===== config.mk =====
export PLATFORM = ihp-sg13g2
export DESIGN_NAME = mul_rr_sched
export DESIGN_NICKNAME = d
export VERILOG_FILES = /design/src/rtl/mul_rr_sched.sv
export SDC_FILE = /design/constraint.sdc
export NUM_CORES = 1
export LEC_CHECK = 0
export BUFFER_PORTS_ARGS = -buffer_cell sg13g2_buf_2
export CELL_PAD_IN_SITES_DETAIL_PLACEMENT = 0
export CELL_PAD_IN_SITES_GLOBAL_PLACEMENT = 1
export CORE_MARGIN = 24
export CORE_UTILIZATION = 46
export CTS_CLUSTER_SIZE = 5
export DETAILED_ROUTE_END_ITERATION = 12
export PLACE_DENSITY = 0.85
export SETUP_SLACK_MARGIN = 0.5
export SLEW_MARGIN = 10
export SYNTH_ARGS = -nofsm -noshare
export SYNTH_HDL_FRONTEND = slang
export SYNTH_SLANG_ARGS = --single-unit

===== constraint.sdc =====
create_clock -name clk -period 2.4 [get_ports clk]
set_clock_uncertainty 0.2 [all_clocks]
set_input_delay 0 -clock clk [delete_from_list [all_inputs] [get_ports clk]]
set_output_delay 0 -clock clk [all_outputs]
set_load 0.05 [all_outputs]

===== src/rtl/mul_rr_sched.sv =====
// Round-robin arbiter feeding one shared 4x4 unsigned multiplier through a
// two-stage pipeline (S1 operands, S2 result) with valid/ready handshakes.
module mul_rr_sched #(
  parameter int unsigned NREQ = 4,
  parameter int unsigned IDW  = 2
) (
  input  logic              clk,
  input  logic              rst_n,
  input  logic [NREQ-1:0]   req_valid,
  input  logic [4*NREQ-1:0] req_a,
  input  logic [4*NREQ-1:0] req_b,
  output logic [NREQ-1:0]   req_ready,
  output logic              res_valid,
  output logic [7:0]        res_product,
  output logic [IDW-1:0]    res_id,
  input  logic              res_ready,
  output logic [7:0]        op_count
);

  localparam int unsigned OPW = 4;
  localparam int unsigned PW  = 2 * OPW;

  if (NREQ < 2 || NREQ > 4 || IDW != $clog2(NREQ)) begin : g_param_check
    $error("mul_rr_sched: NREQ must be 2..4 and IDW must equal clog2(NREQ)");
  end

  logic           adv;
  logic           grant_any;
  logic [IDW-1:0] grant_idx;
  logic           hi_any;
  logic [IDW-1:0] hi_idx;
  logic [IDW-1:0] lo_idx;
  logic           take;
  logic [OPW-1:0] sel_a;
  logic [OPW-1:0] sel_b;
  logic [PW-1:0]  prod;

  logic [IDW-1:0] ptr;
  logic           v1;
  logic [OPW-1:0] s1_a;
  logic [OPW-1:0] s1_b;
  logic [IDW-1:0] s1_id;

  assign adv  = !res_valid || res_ready;
  assign take = rst_n && adv && grant_any;

  // Lowest valid index at or above ptr wins; otherwise wrap to lowest valid overall.
  always_comb begin
    hi_any    = 1'b0;
    hi_idx    = '0;
    lo_idx    = '0;
    grant_any = 1'b0;
    for (int i = NREQ - 1; i >= 0; i--) begin
      if (req_valid[i]) begin
        grant_any = 1'b1;
        lo_idx    = IDW'(i);
        if (IDW'(i) >= ptr) begin
          hi_any = 1'b1;
          hi_idx = IDW'(i);
        end
      end
    end
    grant_idx = hi_any ? hi_idx : lo_idx;
  end

  // Accept strobe and operand select depend only on valids, ptr and adv.
  always_comb begin
    req_ready = '0;
    sel_a     = '0;
    sel_b     = '0;
    if (take) begin
      req_ready[grant_idx] = 1'b1;
    end
    for (int i = 0; i < NREQ; i++) begin
      if (IDW'(i) == grant_idx) begin
        sel_a = req_a[OPW*i +: OPW];
        sel_b = req_b[OPW*i +: OPW];
      end
    end
  end

  // The single shared multiplier.
  assign prod = {{(PW-OPW){1'b0}}, s1_a} * {{(PW-OPW){1'b0}}, s1_b};

  always_ff @(posedge clk) begin
    if (!rst_n) begin
      ptr         <= '0;
      v1          <= 1'b0;
      s1_a        <= '0;
      s1_b        <= '0;
      s1_id       <= '0;
      res_valid   <= 1'b0;
      res_product <= '0;
      res_id      <= '0;
      op_count    <= '0;
    end else begin
      if (adv) begin
        v1          <= take;
        s1_a        <= sel_a;
        s1_b        <= sel_b;
        s1_id       <= grant_idx;
        res_valid   <= v1;
        res_product <= prod;
        res_id      <= s1_id;
      end
      if (take) begin
        ptr <= (grant_idx == IDW'(NREQ - 1)) ? '0 : grant_idx + 1'b1;
      end
      if (res_valid && res_ready) begin
        op_count <= op_count + 8'd1;
      end
    end
  end

endmodule


-- Yosys cells after proc, flatten, opt, wreduce, memory -nomap -nowiden
Index checks and enable logic that the tools add are counted.
- flip-flop bits (word level): 32
- bits of input ports: 39
- logic and storage cells: 61
- $add $sub $neg: 2
- $mul: 1
- magnitude comparators: 5
- equality and inequality tests: 4
- muxes and demuxes: 33
- reductions and logical operators: 7
- operators with widths (kind ; count):
    4-bit two-way mux ; 9
    2-bit two-way mux ; 12
    1-bit two-way mux ; 11
    8-bit by 1-bit adder with 8-bit output (second input constant) ; 1
    4-bit by 4-bit multiplier with 8-bit output ; 1
    2-bit equality test (first input constant) ; 2
    1-bit by 2-bit >= comparator with 1-bit output (first input constant) ; 2
    1-bit logical AND ; 4
    2-bit by 3-bit less-than comparator with 1-bit output (second input constant) ; 1
    2-bit by 1-bit adder with 2-bit output (second input constant) ; 1
    1-bit demux with 2-bit select ; 1
    1-bit by 2-bit equality test with 1-bit output (first input constant) ; 1
    2-bit equality test (second input constant) ; 1
    2-bit by 1-bit >= comparator with 1-bit output (second input constant) ; 1
    2-bit >= comparator (first input constant) ; 1
    2-bit logical NOT ; 1
    1-bit logical NOT ; 1
    1-bit logical OR ; 1

-- Logic depth before layout (Yosys ltp)
Gate-level depths: netlist of run 1.
- depth in word-level cells: 13
- mapped depth: 9
- mapped depth without buffers: 7

-- Worst setup path after synthesis of run 1
Ideal clock, no wire load.
- path type: reg2out
- from: register res_valid
- to: output port req_ready[3]
- arrival time: 1290 ps
- slack: 910 ps
- cell stages (with the launch flop): 5
- path buffers: 0
- path through: dfrbpq_1 nor2b_1 nor2_1 nand2b_1 nor3_1
- word-level cells in the longest chain between the ends: 5
- ends and longest elaborated chain (what ; line ; RTL):
    start: declaration ; 13 ; output logic res_valid,
    start signal: assignment ; 102 ; res_valid <= v1;
    1-bit logical NOT ; 44 ; assign adv = !res_valid || res_ready;
    1-bit logical OR ; 44 ;
    1-bit logical AND (2 in a row) ; 45 ; assign take = rst_n && adv && grant_any;
    4-bit two-way mux ; 71 ; if (take) begin
    end: declaration ; 12 ; output logic [NREQ-1:0] req_ready,
No other way between the ends.

-- Final worst setup path of run 1
- from: register s1_b[2]
- to: register res_product[7]
- word-level cells in the longest chain between the ends: 1
- ends and longest elaborated chain (what ; line ; RTL):
    start: declaration ; 41 ; logic [OPW-1:0] s1_b;
    start signal: assignment ; 100 ; s1_b <= sel_b;
    4-bit by 4-bit multiplier with 8-bit output ; 83 ; assign prod = {{(PW-OPW){1'b0}}, s1_a} * {{(PW-OPW){1'b0}}, s1_b};
    end signal: assignment ; 103 ; res_product <= prod;
    end: declaration ; 14 ; output logic [7:0] res_product,
No other way between the ends.
A chain may end at the register's enable or synchronous reset.

==> impl_results.md, run 1 <==
* Hold Path Sink: v1
* Average size of a mapped cell at 14.2 sq um
* Final Routed Wirelength at slightly below 10,000 um
* Final antenna diode count at 0
* Clock Tree Buf Depth at 2
* Final Slew Violations at 0
* Placeable core region at slightly below 9000 sq um
* Synthesized-area fraction occupied by ao, oa, aoi and oai cells at 0.207
* Total Negative Setup Slacks at 0 ns
* Critical Path RT at between 2 and 2.5 ns
* Max rail drop VDD at approximately 0.0039 V
* Wire length per cell at around 23 um
* MaxCap Viol Count at 0
* Total number of vias at between 2k and 2.5k
* Wire length of the first global-routing pass at 15,500 um
* Synth area leader: dfrbpq_1
* Startpoint of the lowest-slack register-to-register path: s1_b[2]
* Yosys warns at 1
* Slew at the pin with the worst max-slew slack at ~0.27 ns
* Critical setup path kind: flop to flop
* Final cycle utilization of the critical path at 0.742
* Worst min-delay path category: primary input to flop
* Part of the Yosys area used for sequential elements at 0.371
* Overall die area at just over 20,000 sq um
* Cells on Worst Hold Path at 4
* Vias per Instance at approximately 5.7
* Residual DRC at 0
* Hold violation count in the final report at 0
* Area growth from synthesis to layout at 30.1%
* Placed wire-length estimate at about 7800 um
* Endpoint of the lowest-slack register-to-register path: res_product[7]
* XOR/XNOR Fraction of Synth Area at 0.0515
* Number of global-route vias before repair at roughly 2.5k
* Critical Path Source Type: flop
* Clock sink total at 32
* Most common flop cell mapped by yosys: dfrbpq_1
* TritonCTS clock tree: done
* Static leakage power at 227 nW
* Root Buffer Master: buf_4
* Die Wd at roughly 140 um
* Data arrival time of the critical path at ~1.7 ns
* Share of post-route cells with drive strength above 1 at 0.195
* Total overflow reported by the global router at 0
* Highest net fanout along the worst path at 8
* Min Tclk post-route at roughly 1.8 ns
* Utilization after layout at 0.635
* Post-synth cell types at 34
* Largest net degree at the start of global routing at 9
* RSZ-0062 raised after global routing: yes
* Detail Route Antenna Nets at 0
* Synth area leaders: dfrbpq_1 (37%), nand2_1 (7.0%), a21oi_1 (6.0%), nor2_1 (5.8%), a221oi_1 (5.5%)
* Worst-case reg-to-reg path depth at 8
* Portion of netlist area occupied by mux cells at 0.0172
* Post-synthesis register bit count at 32
* Boundary Pins at 62
* Count of input and output buffers at 61
* Final-layout fill cell count at 467
* Simple-Gate Fraction of Synth Area at 0.283
* Endpoint class of the critical path: flop
* H-tree depth at 3
* Number of iterations in the first detailed-routing pass at 4
* Run status: completed
* Synthesized instance count at ~300
* Tot GR Track Use at 0.0683
* Tapcells inserted at 0
* Number of nets at the end of the flow at 471
* Worst slew margin relative to its limit at 0.892
* Number of antenna violations at the first check in global routing at 0
* Portion of synthesized cell area occupied by the leading cell type at 0.371
* Most common cell in the synthesized netlist: nand2_1
* Hold path startpoint: req_valid[0]
* Number of placement rows at 24
* Number of DRC markers after the initial detailed-route iteration at around 170
* Final setup fails at 0
* Number of clock buffers inserted by TritonCTS at 9
* Number of max-fanout violations in the final report at 0
* Clock-pin slew on the worst setup and hold paths at 0.04 ns
* Combinational family with the most area after synthesis: simple AND/OR/NAND/NOR gates
* Total power density per cell area at about 250 nW/um^2
* Post-synth design cell area at 4230 sq um
* Chip height at about 140 um
* Top post-synthesis cells by count: nand2_1 (41), nor2_1 (34), dfrbpq_1 (32)
* Achievable clock frequency at between 0.5 and 0.6 GHz
* RD Place Congestion at 0.514
* Starting density of the core at 0.488
* Worst-skew pair later-pin latency at around 0.22 ns
* Worst reg-to-reg setup slack at ~0.62 ns
-- through the flow --
| stage | power (mW) | setup slack (ns) | hold slack, ns | cells | instance area (sq um) |
|---|---|---|---|---|---|
| 2_1_floorplan | 1.00 | 0.910 | -0.0982 | 329 | 4450 |
| 3_3_place_gp | 1.06 | 0.679 | -0.0294 | 395 | 4930 |
| 3_5_place_dp | 1.06 | 0.612 | -0.0280 | 395 | 4930 |
| 4_1_cts | 1.37 | 0.550 | 0.0181 | 430 | 5490 |
| 5_1_grt | 1.43 | 0.490 | 0.0526 | 430 | 5500 |
| 6_report | 1.37 | 0.618 | 0.0328 | 430 | 5500 |
-- logic make-up after synthesis --
| family | after synthesis |
|---|---|
| other | 1 |
| muxes | 4 |
| DFF | 32 |
| buffers and inverters | 28 |
| AOI/OAI and AO/OA | 81 |
| and+or+nand+nor | 137 |
| xor gates and xnor gates | 15 |
-- report_power, final --
part | total [mW] | internal [mW] | switching [mW]
clock network | 0.265 | 0.137 | 0.127
registers | 0.789 | 0.766 | 0.0230
logic | 0.312 | 0.139 | 0.173
total | 1.37 | 1.04 | 0.323
-- state kept, by name (all words and copies together), names as in the netlist --
register,count
s1_b,4
op_count,8
res_product,8
s1_a,4
s1_id,2
res_valid,1
ptr,2
res_id,2
v1,1
-- layout make-up --
cell class / count / area, sq um / share of cell area
Multi-Input combinational cell: 237 / 2360 / 0.430
Sequential cell: 32 / 1570 / 0.285
Timing Repair Buffer: 109 / 1150 / 0.208
Tie cell: 32 / 232 / 0.0422
Clock buffer: 9 / 131 / 0.0237
Inverter: 11 / 61.7 / 0.0112
-- critical path, stage by stage (launching register included) --
cell      delay [ns]
dfrbpq_1        0.26
buf_1           0.20
nand2_1         0.15
nand2_2         0.08
a22oi_1         0.15
a221oi_1        0.23
o21ai_1         0.16
or3_1           0.18
a21oi_2         0.06
-- layout by cell type (no fill, tap or decap), drive strengths merged --
cell / instances
a21o: 12
a21oi: 29
a221oi: 16
a22oi: 2
and2: 10
and3: 2
buf: 92
dfrbpq: 32
dlygate4sd3: 26
inv: 11
mux2: 4
nand2: 43
nand2b: 4
nand3: 11
nand3b: 5
nand4: 5
nor2: 34
nor2b: 5
nor3: 9
nor4: 2
o21ai: 22
or2: 4
or3: 1
or4: 2
tiehi: 32
xnor2: 9
xor2: 6
-- what timing repair did --
action	4_1_cts	5_1_grt
hold buffers	26	0
gates resized for setup	0	7
hold endpoints to repair	27	0
setup buffers	0	0
endpoints found under the setup margin	0	11
-- worst max path at each step --
stage | startpoint | end | slack [ns] | cells past startpoint
5_1_grt | ptr[0] | s1_b[1] | 0.49 | 9
3_5_place_dp | s1_a[2] | res_product[5] | 0.61 | 9
6_report | s1_b[2] | res_product[7] | 0.62 | 8
3_3_place_gp | s1_a[2] | res_product[5] | 0.68 | 9
2_1_floorplan | res_valid | req_ready[3] | 0.91 | 4
4_1_cts | ptr[1] | s1_a[0] | 0.55 | 8
-- metal layers --
metal   wire [um]  global-route usage  vias to the layer above
Metal1          -                   -                     1300
Metal2       5540               0.185                     1079
Metal3       3790              0.0967                       47
Metal4        431             0.00274                        6
Metal5         60                   0                        -
(Power assumes the default switching activity.)
==> run 2, diff against run 1 <==
- ABC_AREA: not set -> 1
- CORE_UTILIZATION: 46 -> 36
- PLACE_DENSITY: 0.85 -> 0.74
- clock period: 2.4 -> 1.45 ns (I/O delays scaled with it)
==> run 2 against run 1 <==
  * Critical endpoint is now res_product[6]
  * Highest routed layer is now Metal4
  * Count of clock-buffer cells in the layout is 7 higher
  * First-iteration DRC count is 39% lower
  * Worst hold slack got worse by 0.25 ns
  * Core utilization increased by 3.6 points
  * Via count down 1.4%
  * Synthesized cell count down 9.4%
  * Largest power group unchanged
  * The run now ends with negative hold slack, negative setup slack unresolved
  * Register-to-register slack got worse by 0.69 ns
  * Cell count rose by 15%
  * Fmax grew 17%
  * Critical path depth grew 4
  * Clock power increased by 89%
  * Non-clock buffer count is 71 higher
==> impl_results.md, run 2 <==
* RD Place Congestion at 0.559
* Final Slew Violations at 0
* Critical path's top delay family: simple AND/OR/NAND/NOR gates
* Dpl cells at around 400
* Worst slew margin relative to its limit at 0.909
* MaxCap Viol Count at 0
* Worst reg-to-reg setup slack at -0.08 ns
* Share of post-route cells with drive strength above 1 at 0.419
* Area growth from synthesis to layout at 76.0%
* Series of cell instances along the critical path: nand2_2 -> nor2_1 -> inv_1 -> nand3_1 -> nand3_1 -> a21oi_2 -> a21oi_2 -> o21ai_1 -> nand2_1 -> nand3_1 -> nand2_2 -> a21oi_2
* Number of clock buffers inserted by TritonCTS at 9
* H-tree depth at 3
* Startpoint of the lowest-slack register-to-register path: s1_b[2]
* Critical Path Source Type: flop
* Highest net fanout along the worst path at 4
* Hold violation count in the final report at 8
* Total power density per cell area at between 300 and 400 nW/um^2
* Highest cell delay on the worst timing path at 0.21 ns
* Buffers plus inverters on the worst setup path at 1
* Placed wire-length estimate at a little under 7000 um
* Critical setup path kind: flop to flop
* Layout Cells excl Fill at roughly 490
* Vias per Instance at between 4 and 5
* Worst-case reg-to-reg path depth at 12
* CP max-delay cell: dfrbpq_2
* Static leakage power at around 240 nW
* Number of nets at the end of the flow at ~530
* Final Routed Wirelength at around 10000 um
* Detail Route Antenna Nets at 0
* Synthesized instance count at 270
* TritonCTS clock tree: done
* Clock Tree Buf Depth at 2
* Most used cells in the layout excluding fill and tap cells: buf_2 (73), buf_1 (64), tiehi (32)
* Violated checks: negative hold slack, negative setup slack
* Worst-skew pair later-pin latency at about 0.22 ns
* Critical path startpoint: s1_b[2]
* Number of global-route vias before repair at between 2k and 2.5k
* Largest net degree at the start of global routing at 9
* Min Tclk post-route at 1.53 ns
* Max rail drop VDD at 0.00357 V
* Final cycle utilization of the critical path at 1.05
* Run status: finished, violations left
* Total number of vias at around 2.4k
* Hold slack final at -0.218 ns
* Most common cell in the synthesized netlist: nand2_1
* Power consumption at around 2.3 mW
* Slew at the pin with the worst max-slew slack at 0.228 ns
* Clock-pin slew on the worst setup and hold paths at around 0.040 ns
* Boundary Pins at 62
* Wire length per cell at between 20 and 25 um
* Utilization after layout at 0.672
* Placeable core region at approximately 9400 sq um
* PnR worst setup slack at -0.0755 ns
* Final antenna diode count at 0
* Portion of synthesized cell area occupied by the leading cell type at 0.436
* Starting density of the core at 0.382
* Count of input and output buffers at 61
* Synth area leaders: dfrbpq_1 (44%), nand2_1 (8.3%), o21ai_1 (6.3%), inv_1 (5.9%), nor2_1 (4.6%)
* Clock sink total at 32
* Endpoint of the lowest-slack register-to-register path: res_product[6]
* Post-synth design cell area at approximately 3600 sq um
* Most common library cell in the layout ignoring fill and taps: buf_2
* Total overflow reported by the global router at 0
* Number of hold buffers added after CTS at 30
* Part of the Yosys area used for sequential elements at 0.436
* Setup WS pre-CTS at -0.0731 ns
* Worst min-delay path category: primary input to flop
* Endpoint class of the critical path: flop
* Chip height at between 100 and 150 um
* Number of placement rows at 25
* Final-layout fill cell count at 485
* Final setup fails at 4
* Root Buffer Master: buf_4
* Cells on Worst Hold Path at 3
* Yosys warns at 1
* RSZ-0062 raised after global routing: yes
* Achievable clock frequency at 0.656 GHz
* Hold path startpoint: rst_n
* Hold Path Sink: res_product[1]
* Overall die area at between 20,000 and 25,000 sq um
* Residual DRC at 0
* Average size of a mapped cell at 13.3 sq um
* Number of iterations in the first detailed-routing pass at 4
* Critical Path RT at 1.35 ns
* Number of max-fanout violations in the final report at 0
* Number of DRC markers after the initial detailed-route iteration at between 100 and 150
* Wire length of the first global-routing pass at between 15,000 and 20,000 um
* Synth area leader: dfrbpq_1
* Top post-synthesis cells by count: nand2_1 (41), inv_1 (39), dfrbpq_1 (32)
* Post-synth cell types at 23
* Post-synthesis register bit count at 32
* Die Wd at about 150 um
* Data arrival time of the critical path at between 1 and 1.5 ns
* Number of antenna violations at the first check in global routing at 0
* Tot GR Track Use at 0.0624
* Top flop regs: op_count (8), res_product (8)
* Tapcells inserted at 0
* Most common flop cell mapped by yosys: dfrbpq_1
-- run 2: cell types whose count changed after synthesis, sizes merged, moves of 4 or more --
cell    before  now
inv         11   43
buf         17    3
a221oi      16    3
a21oi       29   18
a22oi        2   13
a21o        12    2
nand2       43   53
nor2        34   27
nand3b       5    0
nand4        5    0
mux2         4    0
or2          4    0
xnor2        9    5
-- run 2: per-stage QoR --
step / setup TNS [ns] / area (sq um)
6_report: -0.206 / 6340
5_1_grt: -1.03 / 6340
4_1_cts: -0.194 / 5990
3_5_place_dp: -0.223 / 4850
2_1_floorplan: -0.00170 / 4030
3_3_place_gp: -0.190 / 4850
-- run 2: routing by layer --
layer	vias to the layer above	wire length [um]	track usage
Metal1	1322	-	-
Metal2	1035	5340	0.152
Metal3	40	4360	0.0995
Metal4	0	281	0.00441
Metal5	-	0	0
-- run 2: final cells by class --
class                   count  area [sq um]  area share
clock buffers              16           181      0.0286
inverters                  43           308      0.0487
multi-input cells         191          2000       0.315
flip-flops and latches     32          1590       0.250
tie cells                  32           232      0.0367
repair buffers            180          2030       0.321
-- run 2: repair_timing --
| action | 4_1_cts | 5_1_grt |
|---|---|---|
| resized for setup | 53 | 30 |
| cloned | 0 | 0 |
| endpoints found under the setup margin | 33 | 35 |
| pin swaps | 29 | 32 |
| endpoints found under the hold margin | 19 | 8 |
| setup buffers | 28 | 22 |
-- run 2: tightest hold or removal path, cell delays in order --
cell     delay, ns
buf_2         0.10
o21ai_1       0.05
a21oi_1       0.03
-- run 2: how the worst max path moves through the flow --
stage,slack (ns),to,depth (start not counted)
6_report,-0.08,res_product[6],12
3_5_place_dp,-0.07,res_product[6],14
4_1_cts,-0.07,res_product[6],14
2_1_floorplan,-0.002,res_product[6],15
3_3_place_gp,-0.06,res_product[6],13
5_1_grt,-0.19,res_product[6],14
-- run 2: cell families (layout without fill, tap and decap cells) --
logic type             count (synthesis)  after routing  share of synthesized area
AO/OA/AOI/OAI                         61             61                      0.173
XOR/XNOR                               8              8                     0.0323
buffers and inverters                 46            239                     0.0741
flip-flops                            32             32                      0.436
other                                  1             32                    0.00202
AND/OR/NAND/NOR                      122            122                      0.283
-- run 2: power breakdown --
part	total [mW]	switching (mW)	internal, mW
combinational	0.531	0.263	0.267
clock	0.501	0.221	0.281
sequential	1.30	0.0303	1.27
==> run 3, diff against run 2 <==
- GPL_ROUTABILITY_DRIVEN: not set -> 1
- GPL_TIMING_DRIVEN: not set -> 0
- clock period: 1.45 -> 1.4 ns (I/O delays scaled with it)
==> run 3 against run 2 <==
  * The flow still finishes with violations (negative hold slack, negative setup slack)
  * Core utilization grew 1.0 points
  * Sequential cell count is the same
  * Cell count grew 2.8%
  * Sequential power grew 4%
  * Register-to-register slack lost 0.06 ns
  * Count of clock-buffer cells in the layout shrank 2
  * Fmax shrank 0.77%
  * Via count grew 1.6%
  * Clock power shrank 1%
  * Routed wire length grew 5.4%
  * Design area grew 1.5%
  * Worst hold slack gained 0.018 ns
  * Critical path type unchanged
  * Largest cell class unchanged
  * Largest power group unchanged
==> impl_results.md, run 3 (synthesized netlist as in run 2, its figures left out) <==
* Run status: finished, violations left
* Violated checks: negative hold slack, negative setup slack
* Worst-case reg-to-reg path depth at 12
* Number of max-fanout violations in the final report at 0
* Most common library cell in the layout ignoring fill and taps: buf_2
* Detail Route Antenna Nets at 0
* Clock Tree Buf Depth at 2
* Worst min-delay path category: primary input to flop
* H-tree depth at 3
* Largest net degree at the start of global routing at 9
* Starting density of the core at 0.382
* Wire length of the first global-routing pass at roughly 16,000 um
* Total non-filler cell area in the finished layout at between 6000 and 7000 sq um
* MaxCap Viol Count at 0
* Placeable core region at 9430 sq um
* Number of placement rows at 25
* Total number of vias at 2,435
* Endpoint of the lowest-slack register-to-register path: res_product[5]
* Critical setup path kind: flop to flop
* Chip height at ~150 um
* Slew at the pin with the worst max-slew slack at about 0.25 ns
* Clock-pin slew on the worst setup and hold paths at approximately 0.040 ns
* Boundary Pins at a little over 60
* Startpoint of the lowest-slack register-to-register path: s1_b[2]
* Metal2 usage in global routing at 0.168
* Hold path startpoint: rst_n
* Final Routed Wirelength at between 10,000 and 15,000 um
* Hold Path Sink: res_product[1]
* Final setup fails at 5
* Data arrival time of the critical path at roughly 1.4 ns
* Number of global-route vias before repair at 2,506
* Number of iterations in the first detailed-routing pass at 4
* Hold violation count in the final report at 7
* Total overflow reported by the global router at 0
* TritonCTS clock tree: done
* Total power density per cell area at about 380 nW/um^2
* Cells on Worst Hold Path at 3
* PnR worst setup slack at -0.137 ns
* Final Slew Violations at 0
* Gr busiest metal: Metal2
* GRT Metal4 Usage at 0
* Worst-skew pair later-pin latency at 0.22 ns
* Max rail drop VDD at approximately 0.0038 V
* Hold slack final at -0.199 ns
* Critical Path RT at approximately 1.3 ns
* Final antenna diode count at 0
* Most used cells in the layout excluding fill and tap cells: buf_2 (80), buf_1 (74), tiehi (32)
* Tapcells inserted at 0
* Endpoint class of the critical path: flop
* Power consumption at roughly 2.4 mW
* Clock sink total at 32
* Number of nets at the end of the flow at about 540
* Wire length per cell at 20.7 um
* Number of antenna violations at the first check in global routing at 0
* Share of post-route cells with drive strength above 1 at 0.415
* Worst reg-to-reg setup slack at -0.14 ns
* Static leakage power at between 200 and 250 nW
* Highest net fanout along the worst path at 4
* Number of hold buffers added after CTS at 30
* Min Tclk post-route at between 1.5 and 2 ns
* Overall die area at 21,900 sq um
* RSZ-0062 raised after global routing: yes
* Placed wire-length estimate at 6840 um
* Vias per Instance at approximately 4.8
* Number of DRC markers after the initial detailed-route iteration at 92
* Total placed instance area at about 4600 sq um
* Tot GR Track Use at 0.0662
* Total Negative Setup Slacks at -0.550 ns
* Critical Path Source Type: flop
* Worst slew margin relative to its limit at 0.900
* Die Wd at between 100 and 150 um
* Residual DRC at 0
* Metal3 routing resource usage after global routing at 0.104
* Top flop regs: op_count (8), res_product (8)
* Root Buffer Master: buf_4
* Count of input and output buffers at between 60 and 70
* Final cycle utilization of the critical path at 1.10
* Achievable clock frequency at between 0.6 and 0.7 GHz
* Area growth from synthesis to layout at 78.6%
* RD Place Congestion at ~0.56
* Number of clock buffers inserted by TritonCTS at 9
run 3: cell count changes in the layout (fill, tap and decap cells not counted), sizes merged:
cell / previous run / this run
buf: 166 / 180
run 3: power by group:
part           switching [mW]  internal (mW)
Combinational           0.278          0.289
Sequential             0.0329           1.32
Clock                   0.220          0.275
run 3: metal layers:
layer | share of wire | wire length (um) | vias up
Metal1 | - | - | 1352
Metal5 | 0 | 0 | -
Metal4 | 0.031 | 330 | 0
Metal3 | 0.44 | 4580 | 59
Metal2 | 0.53 | 5610 | 1024
run 3: how the worst max path moves through the flow:
stage | from | end | slack, ns | depth (start not counted)
global placement | s1_b[2] | res_product[6] | -0.18 | 15
floorplan | s1_b[2] | res_product[6] | -0.05 | 15
global route | s1_a[0] | res_product[6] | -0.28 | 14
detailed placement | s1_a[1] | res_product[6] | -0.19 | 13
CTS | s1_b[2] | res_product[6] | -0.12 | 14
finish | s1_b[2] | res_product[5] | -0.14 | 12
run 3: per-stage QoR:
stage	worst slack [ns]	cells	utilization	hold slack, ns
final	-0.137	508	0.682	-0.199
after global routing	-0.280	508	0.682	-0.208
after CTS	-0.124	486	0.658	-0.217
after detailed placement	-0.195	367	0.489	0.0201
after global placement	-0.180	362	0.485	0.0180
after floorplan	-0.0517	301	-	-0.113
run 3: area by class of cell:
class	instances	area, sq um
Fill cell	454	3000
Timing Repair Buffer	193	2110
Multi-Input combinational cell	191	1990
Sequential cell	32	1590
Inverter	43	298
Tie cell	32	232
Clock buffer	14	167
Buffer	3	54.4
run 3: critical path: stages (launching register included):
cell	delay, ns
dfrbpq_2	0.21
nand2_2	0.07
buf_1	0.09
nor2_2	0.09
nand3_1	0.13
nand3_1	0.09
nand3_1	0.12
a21oi_2	0.10
o21ai_1	0.08
nand2_1	0.05
buf_1	0.07
nand2_1	0.04
o21ai_1	0.07
run 3: what timing repair did:
action | CTS | global route
endpoints found under the setup margin | 34 | 36
pin swaps | 45 | 32
setup buffers | 75 | 22
cloned | 0 | 0
hold endpoints to repair | 21 | 8
gates resized for setup | 73 | 14
